<file path="src/rtl/mem_port_arbiter.sv">
`default_nettype none
// ============================================================================
// mem_port_arbiter : shares one memory port between fetch and data requesters
// Revision 1.0
// ============================================================================
module mem_port_arbiter #(
  parameter int STARVE_LIMIT = 4
) (
  input  logic        Clk,
  input  logic        Reset,
  input  logic        IReq,
  input  logic [31:0] IAddr,
  output logic [31:0] IData,
  output logic        IAck,
  input  logic        DReq,
  input  logic        DWe,
  input  logic [31:0] DAddr,
  input  logic [31:0] DWData,
  output logic [31:0] DRData,
  output logic        DAck,
  output logic [31:0] MAddr,
  output logic [31:0] MWData,
  output logic        MRead,
  output logic        MWrite,
  input  logic [31:0] MRData,
  input  logic        MReady
);

  localparam logic [3:0] LIMIT = 4'(STARVE_LIMIT);

  typedef enum logic [1:0] {
    IDLE  = 2'd0,
    IBUSY = 2'd1,
    DBUSY = 2'd2
  } state_t;

  state_t     state;
  logic [3:0] streak;
  logic       data_go;

  // Data wins unless fetch has already waited through LIMIT data grants.
  assign data_go = DReq && (!IReq || (streak < LIMIT));

  always_ff @(posedge Clk) begin
    if (Reset) begin
      state  <= IDLE;
      streak <= 4'd0;
      MRead  <= 1'b0;
      MWrite <= 1'b0;
      MAddr  <= 32'd0;
      MWData <= 32'd0;
      IAck   <= 1'b0;
      DAck   <= 1'b0;
      IData  <= 32'd0;
      DRData <= 32'd0;
    end else begin
      IAck <= 1'b0;
      DAck <= 1'b0;
      case (state)
        IDLE: begin
          if (data_go) begin
            state  <= DBUSY;
            MAddr  <= DAddr;
            MWData <= DWData;
            MWrite <= DWe;
            MRead  <= !DWe;
            if (!IReq)
              streak <= 4'd0;
            else if (streak < LIMIT)
              streak <= streak + 4'd1;
          end else if (IReq) begin
            state  <= IBUSY;
            MAddr  <= IAddr;
            MRead  <= 1'b1;
            MWrite <= 1'b0;
            streak <= 4'd0;
          end
        end
        IBUSY: begin
          if (MReady) begin
            state <= IDLE;
            MRead <= 1'b0;
            IAck  <= 1'b1;
            IData <= MRData;
          end
        end
        DBUSY: begin
          if (MReady) begin
            state  <= IDLE;
            MRead  <= 1'b0;
            MWrite <= 1'b0;
            DAck   <= 1'b1;
            // A write completion leaves the last read value in place.
            if (!MWrite)
              DRData <= MRData;
          end
        end
        default: state <= IDLE;
      endcase
    end
  end

endmodule
`default_nettype wire

</file>
<file path="config.mk">
export PLATFORM = ihp-sg13g2
export DESIGN_NAME = mem_port_arbiter
export DESIGN_NICKNAME = d
export VERILOG_FILES = /design/src/rtl/mem_port_arbiter.sv
export SDC_FILE = /design/constraint.sdc
export NUM_CORES = 1
export LEC_CHECK = 0
export BUFFER_PORTS_ARGS = -buffer_cell sg13g2_buf_2
export CAP_MARGIN = 20
export CORE_MARGIN = 24
export CORE_UTILIZATION = 54
export CTS_CLUSTER_DIAMETER = 40
export DETAILED_ROUTE_END_ITERATION = 8
export GPL_ROUTABILITY_DRIVEN = 0
export HOLD_SLACK_MARGIN = 0.08
export PLACE_DENSITY_LB_ADDON = 0.1
export SLEW_MARGIN = 20
export SYNTH_ARGS = -nofsm -noshare
export SYNTH_HDL_FRONTEND = slang
export SYNTH_SLANG_ARGS = --single-unit
</file>
<file path="constraint.sdc">
create_clock -name Clk -period 2.8 [get_ports Clk]
set_input_delay 0.56 -clock Clk [delete_from_list [all_inputs] [get_ports Clk]]
set_output_delay 0.56 -clock Clk [all_outputs]
set_load 0.02 [all_outputs]
</file>
# Word-level counts from Yosys, hierarchy flattened
# Cells that the tools add are included.
[classes]
n_eq_ne = 6
magnitude_cmp = 1
n_addsub = 1
mux = 18
n_bitwise = 3
reduce_logical = 19
[ops]
columns = ["cell", "n"]
rows = [
  ["32-bit two-way mux", 2],
  ["4-bit two-way mux", 4],
  ["3-bit AND reduction", 4],
  ["2-bit AND reduction", 4],
  ["1-bit two-way mux", 6],
  ["2-bit two-way mux", 3],
  ["2-bit nonzero test", 3],
  ["2-bit OR reduction", 3],
  ["4-bit by 1-bit adder with 4-bit output, second input constant", 1],
  ["4-bit by 3-bit < comparator with 1-bit output, second input constant", 1],
  ["1-bit case mux with 2 select lines", 2],
  ["2-bit case mux with 2 select lines", 1],
  ["3-bit by 2-bit inequality test with 1-bit output, second input constant", 1],
  ["3-bit inequality test, second input constant", 1],
  ["1-bit NOT", 3],
  ["2-bit by 1-bit == test with 1-bit output, second input constant", 1],
  ["2-bit == test, second input constant", 1],
  ["1-bit logical NOT", 2],
  ["2-bit logical NOT", 1],
  ["2-bit by 1-bit inequality test with 1-bit output, second input constant", 1],
  ["2-bit inequality test, second input constant", 1],
  ["1-bit logical AND", 1],
  ["1-bit logical OR", 1],
]
[word_totals]
regBits = 138
in_bits = 134
output_inout_bits = 132

# Longest topological paths before layout
# Gate-level depths: netlist of the first run.
[logic_depth]
ltp_word = 5
depth_mapped = 8
ltp_nobuf = 4

# Least setup slack after synthesis of the first run
# Ideal clock, no wire load.
[synth_timing]
path_type = "in2reg"
startpoint = "input port MReady"
endpoint = "register DRData[20]"
path_buffers = 4
setup_slack_ps = 1494
arrival_time_ps = 1173
setup_ps = 132
path_stages = 8
path_cell_list = "buf_8 -> nand3b_1 -> buf_4 -> or2_2 -> buf_4 -> buf_8 -> nand2_1 -> a21oi_2"
[synth_between]
elab_chain_cells = 1
[synth_rtl]
columns = ["item", "line_no", "rtl"]
rows = [
  ["start, declared", "26", "input logic MReady"],
  ["3-bit AND reduction (no line)", "n/a", ""],
  ["end signal, assigned", "95", "DRData <= MRData;"],
  ["end, declared", "19", "output logic [31:0] DRData,"],
]
# Every way passes these cells.
# A chain may end at the register's enable or synchronous reset.

# Worst setup path in the final report of the first run
[layout_timing]
startpoint = "input port Reset"
endpoint = "register IData[10]"
[layout_lines]
columns = ["item", "line_no", "rtl"]
rows = [
  ["start, declared", "10", "input logic Reset,"],
  ["end signal, assigned", "84", "IData <= MRData;"],
  ["end, declared", "13", "output logic [31:0] IData,"],
]
# No word-level cell between the ends.

==> summary by stage, run 1 <==
Critical path
The kind of launch point of the worst setup path is an input pin. The highest fanout seen on the critical path is 8. Data arrives at the worst endpoint at 1.71 ns. The critical path capture point type is a flop. By startpoint and endpoint, the worst setup path is classified as in -> reg. The critical path required time is 3.04 ns.

STA
The remaining max-slew budget at the tightest pin is 87.4%. At the pin with the least slew margin, the transition time is 0.315 ns. The final hold violation count came to 0. Derived from the worst setup path, the maximum achievable clock frequency is 678 MHz. The total negative slack for setup checks is 0 ns. Setup repair after global routing left no endpoint under its margin. The clock skew is 0.00824 ns. The number of pins with negative max-slew slack in the final report came to 0. The fraction of the cycle the final worst path needs is 52.6%. Setup violations remaining at the end of the flow were counted as 0. The minimum hold slack is 0.288 ns. The number of max-fanout violations in the final report is 1. The clock period could shrink to 1.47 ns.

Power
The logic gate share of total power is 8.2%. Across the VDD grid, the largest voltage drop is 5.33 mV. The share of total power dissipated in sequential elements is 49.6%. The switching component of the power is 1.04 mW. The total leakage power is 420 nW. Per report_power, the clock group accounts for 42.2% of the total. The internal power of the cells totals 4.67 mW. The total power of the final layout is 5.71 mW. In this run switching power makes up 18.2% of total power.

For this design the ratio of total power to cell area is 352 nW/um2.

Worst hold path
The type of the most critical hold path is reg -> reg.

Clock tree
After clock tree synthesis, the clock-pin slew on the worst setup and hold paths is 0.02 ns. The buffer type at the clock tree root is buf_8. The maximum level of the CTS H-tree is 5. Counting along the longest clock path gives a buffer depth of 3. In this run the post-CTS setup repair buffer count came out at 0. Gates resized during post-CTS repair numbered 0. Buffers inserted during clock tree synthesis total 49. TritonCTS built the clock tree. In this run, post-CTS hold repair placed 0 buffers. The later pin in the worst-skew pair is clocked with a latency of 0.37 ns.

The number of clock sinks is 137.

Cells and area
The antenna diode instance count is 0. The area growth from synthesis to layout is 38.7%. The net count reported at finish is 1,249. The library cells used most frequently in the layout, excluding fill and tap cells, are buf_2, nand2_1, dfrbpq_1, tiehi, a21oi_1. Of the cells placed in the final design, the portion with a size suffix greater than 1 is 34.0%. Counting the fill cells in the layout gives 933.

Leaving out fill and tap cells, the most frequent cell in the layout is buf_2.

Place
The number of buffer cells added on primary ports is 265. The detailed-placement wirelength estimate is 23.6 mm.

GRT
Entering global routing, the biggest net connects 17 pins. The number of global-route vias before repair was 6,090. The number of antenna violations at the first check in global routing is 0. The first global-routing pass estimated 43.7 mm of wire.

The combined global-route utilization of all metal layers is 10.2%. The leftover overflow at the end of global routing is 0.

Floorplanning
The starting density of the core is 55.4%. In this run the vertical extent of the chip is 195 um. Tap insertion was completed with 0 tapcells. The die is 195 um wide. The placeable core region is 21,100 um2.

In this run the core area contains 38 standard-cell rows. The number of top-level pins is 266. The area of the die is 38,100 um2.

Yosys
The synthesized flop and latch total is 137. After synthesis, flip-flops and latches occupy 57.4% of the total area. The synthesized instance count is 656. The netlist uses 30 different library cells.

The average instance in the mapped netlist occupies 17.8 um2. The mapped cell area is 11,700 um2. The Yosys warning count is 1.

Status
The flow ran to the end, but the final reports show violations. The final reports fail on max-fanout violations.

Routing
The detail route stage leaves a number of antenna-violating nets equal to 0. Wires add up to 29.4 mm. After detailed routing, the average wire length per cell comes to 26.2 um. The count of routing violations after the opening detailed-route iteration is 278. The first TritonRoute pass finished after 4 iterations. Using the TritonRoute via totals, the vias-per-cell ratio works out to 5.09.

Summing over every cut layer, the via total after detailed routing is 5,708. After detailed routing, the number of remaining DRC violations is 0.

Flow run
The tool flagged a number of max-cap violations equal to 0.
==> power groups by stage <==
stage | clock network, mW | registers [mW] | logic, mW
after floorplan | 0 | 2.91 | 0.239
after global placement | 0 | 2.85 | 0.461
after detailed placement | 0 | 2.85 | 0.466
after CTS | 2.43 | 2.83 | 0.469
after global routing | 2.53 | 2.84 | 0.517
final | 2.41 | 2.83 | 0.469
==> critical path: stages <==
cell and delay (ns):
buf_2 0.10, buf_1 0.14, buf_1 0.20, buf_1 0.24, buf_1 0.22, buf_1 0.19
a21oi_1 0.07
==> per-stage QoR <==
step                      util, %  setup WS (ns)  area (um2)  instances
final                        76.8           1.33       16200       1122
after global routing         76.8           1.24       16200       1122
after CTS                    76.8           1.36       16200       1122
after detailed placement     69.5          0.964       14700       1064
after global placement       69.5           1.01       14700       1064
after floorplan                 -           1.49       12700        792
==> area by class of cell <==
class | instances | area (um2) | area share [%]
clock inverter | 9 | 49.0 | 0.302
sequential | 137 | 6710 | 41.4
inverter | 3 | 16.3 | 0.101
multi-input combinational | 460 | 4080 | 25.1
clock buffer | 49 | 1500 | 9.28
timing repair buffer | 327 | 2860 | 17.6
tie | 137 | 994 | 6.14
==> flip-flops by register name (all words and copies together) (netlist names) <==
| signal | flops |
|---|---|
| IAck | 1 |
| MWrite | 1 |
| streak | 3 |
| IData | 32 |
| MAddr | 32 |
| MRead | 1 |
| DAck | 1 |
| MWData | 32 |
| state | 2 |
| DRData | 32 |
==> path summary, 6_finish.rpt <==
path | startpoint | end | slack, ns | depth (start not counted)
min | MAddr[31] | MAddr[31] | 0.29 | 2
min reg2reg | MAddr[31] | MAddr[31] | 0.29 | 2
max reg2reg | state[1] | DRData[6] | 1.37 | 6
max | Reset | IData[10] | 1.33 | 7
==> cell families after synthesis <==
family          count (synthesis)  synth area share, %
other cells                     1               0.0621
flops                         137                 57.4
buf+inv                        58                 7.65
mux                             2                0.326
simple gates                  260                 17.7
compound gates                198                 16.8
==> metal layers <==
layer / vias up / share of wire, % / wire length (um) / GRT usage, %
Metal1: 3069 / - / - / -
Metal2: 2522 / 52 / 15300 / 25.0
Metal3: 117 / 45 / 13200 / 16.3
Metal4: 0 / 3.2 / 935 / 0.448
Metal5: - / 0 / 0 / 0
==> Yosys cell counts, drive strengths merged <==
| cell | n | area, um2 |
|---|---|---|
| a22oi | 1 | 10.8 |
| nor2b | 5 | 45.4 |
| nand2 | 229 | 1780 |
| o21ai | 34 | 308 |
| nor3 | 2 | 18.1 |
| nand3 | 4 | 36.3 |
| or2 | 1 | 10.9 |
| nor2 | 7 | 58.1 |
| nand3b | 1 | 12.7 |
| nand4 | 3 | 32.7 |
| and3 | 1 | 12.7 |
| mux2 | 2 | 38.1 |
| inv | 3 | 16.3 |
| or3 | 1 | 12.7 |
| buf | 52 | 835 |
| dfrbpq | 137 | 6710 |
| a21oi | 162 | 1630 |
| and2 | 5 | 45.4 |
| dlygate4sd1 | 1 | 14.5 |
| a21o | 1 | 12.7 |
| nand2b | 1 | 9.07 |
| tiehi | 1 | 7.26 |
| dlygate4sd2 | 2 | 29.0 |
Power figures use the tool's default switching activity.
==> run 2, diff against run 1 <==
- CORE_UTILIZATION: 54 -> 50
- clock period: 2.8 -> 1.36 ns (I/O delays scaled with it)
==> run 2 against run 1 <==
The flow still finishes with violations (max-fanout violations). Hold slack worse by 0.19 ns. Power is 110% higher. Via count is 13% higher. Flip-flop and latch count stayed put. Wire length is 16% higher. Die area is 6.0% higher. Final area is 11% higher. Clock-buffer cell count stayed put. Non-clock buffer count is 111 higher. Cell count is 9.9% higher. Critical endpoint is now MWData[30]. Highest routed layer unchanged.
==> summary by stage, run 2 (same netlist as run 1, synthesis figures left out) <==
Floorplanning
The starting density of the core is 51.9% (was 55.4%). The number of top-level pins came to 266 (unchanged). The number of tap instances came to 0 (unchanged). The floorplan row count came to 39 (was 38). The placeable core region is 22,500 um2 (was 21,100 um2).

The die boundary height is 201 um (was 195 um). The overall die width was 201 um (was 195 um). The area of the die came to 40,400 um2 (was 38,100 um2).

Cells and area
The most common library cell in the layout ignoring fill and taps is buf_2 (unchanged). The area growth from synthesis to layout came to 53.6% (was 38.7%). The filler cell count was 910 (was 933). Commonest cells after routing, fill and taps aside: buf_2, nand2_1, dfrbpq_1, tiehi, a21oi_1 (unchanged).

The final non-filler cell total is 1,233 (was 1,122). The antenna diode instance count is 0 (unchanged). The net count reported at finish came to 1,360 (was 1,249).

The share of the core filled with cells in the final layout is 79.8% (was 76.8%). The layout cell share with drive strength beyond 1 was 31.5% (was 34.0%).

Critical path
The critical path required time came to 1.60 ns (was 3.04 ns). The type of the worst setup path was reg -> reg (was in -> reg). The highest fanout seen on the critical path is 8 (unchanged). The kind of launch point of the worst setup path is a flop (was input pin). The data arrival time of the critical path is 1.45 ns (was 1.71 ns). The critical path capture point type is a flop (unchanged).

STA
The final hold violation count is 0 (unchanged). The clock skew is 0.00960 ns (was 0.00824 ns). The remaining max-slew budget at the tightest pin is 86.0% (was 87.4%).

The worst path needs 1.21 ns of the cycle, external delays included. The total negative slack for setup checks was 0 ns (unchanged). The number of max-fanout violations in the final report is 1 (unchanged). RSZ-0062 raised after global routing: false (unchanged).

The actual transition at the worst max-transition pin is 0.350 ns (was 0.315 ns). The minimum hold slack is 0.0944 ns (was 0.288 ns). The fraction of the cycle the final worst path needs is 88.8%. The number of pins with negative max-slew slack in the final report is 0 (unchanged). The top achievable clock speed is 828 MHz. The minimum setup slack in the final design is 0.152 ns (was 1.33 ns). The count of endpoints failing setup in the final report is 0 (unchanged).

Routing
The routed via count came to 6,439 (was 5,708). The average wire per cell in the routed design came to 27.7 um (was 26.2 um). The total DRC errors in the routed layout is 0 (unchanged).

The detail-routed via count per cell is 5.22 (was 5.09). The count of routing violations after the opening detailed-route iteration is 373 (was 278). The remaining antenna violation count is 0 (unchanged). The final wirelength came to 34.2 mm (was 29.4 mm). The number of detailed-routing iterations run before antenna repair was 4 (unchanged).

Place
The detailed-placement wirelength estimate is 23.9 mm (was 23.6 mm). The total placed cells including tap cells is 1,081 (was 1,064). The pre-CTS worst setup slack is 0.0673 ns (was 0.964 ns). The number of buffer cells added on primary ports is 265 (unchanged).

Clock tree
The clock latency of the later-clocked register in the worst-skew pair is 0.37 ns (about the same). The number of clock sinks is 137 (unchanged). The maximum count of clock buffers along a single path is 3 (unchanged). The CTS tree was built (unchanged). The number of CTS-inserted buffers is 49 (unchanged). The maximum level of the CTS H-tree is 5 (unchanged). The number of resized instances in the post-cts repair step came to 0 (unchanged). The clock transition at the registers of the reported paths is 0.02 ns (about the same). The buffer type at the clock tree root is buf_8 (unchanged).

Worst hold path
The type of the most critical hold path is in -> reg (was reg -> reg).

GRT
The number of antenna violations at the first check in global routing is 0 (unchanged). The pin count of the biggest net entering global routing came to 17 (unchanged). The combined global-route utilization of all metal layers is 10.8% (was 10.2%). The number of global-route vias before repair is 6,645 (was 6,090). The leftover overflow at the end of global routing is 0 (unchanged). The first-pass GRT wire length is 48.3 mm (was 43.7 mm).

Status
Violated checks: max-fanout violations (unchanged). Status: finished with violations (unchanged).

Power
The power density of the placed cells is 672 nW/um2 (was 352 nW/um2). The total leakage power came to 440 nW (was 420 nW). The peak supply drop came to 9.43 mV (was 5.33 mV).

Flow run
The number of maximum-capacitance constraint violations is 0 (unchanged).
==> run 2: cell types whose count changed in the layout (fill, tap and decap cells not counted), sizes merged <==
cell	change
dlygate4sd3	+94
buf	+17
==> run 2: what timing repair did <==
| item | in CTS | in global routing |
|---|---|---|
| setup buffers | 0 | 0 |
| endpoints found under the setup margin | 0 | 0 |
| hold buffers | 92 | 2 |
| hold endpoints to repair | 114 | 2 |
==> run 2: metal layers <==
metal	track usage [%]	part of all wire, %	up-vias	routed length (um)
Metal2	27.9	55	3000	18700
Metal1	-	-	3309	-
Metal3	16.5	42	130	14500
Metal5	0	0	-	0
Metal4	0.188	2.8	0	954
==> run 2: cell type report <==
class                   instances  area [um2]  share of cell area [%]
clock buffers                  49        1500                    8.38
clock inverters                 9        49.0                   0.273
inverters                       3        16.3                  0.0910
multi-input cells             460        4080                    22.7
flip-flops and latches        137        6710                    37.4
tie cells                     137         994                    5.54
repair buffers                438        4600                    25.6
==> run 2: path summary, 6_finish.rpt <==
kind                   from    endpoint  slack, ns  cells after the start
hold reg to reg   MAddr[31]   MAddr[31]       0.29                      2
setup reg to reg   state[1]  MWData[30]       0.15                      5
hold / removal          DWe      MWrite       0.09                      3
setup / recovery   state[1]  MWData[30]       0.15                      5
==> run 2: power by group <==
part	internal, mW	switching [mW]
Sequential	5.75	0.0819
Clock	3.50	1.52
Combinational	0.532	0.665
==> run 2: worst max-delay path: stages, from the launching register on <==
cell and delay [ns]:
dfrbpq_1 0.22, nor2_2 0.14, nand3_1 0.34, buf_1 0.23, nand2_1 0.08, a21oi_1 0.08
==> run 2: through the flow <==
step / cell area (um2) / power [mW]
floorplan: 12700 / 6.48
global placement: 14900 / 6.85
detailed placement: 14900 / 6.86
CTS: 17900 / 12.0
global route: 17900 / 12.4
finish: 17900 / 12.1
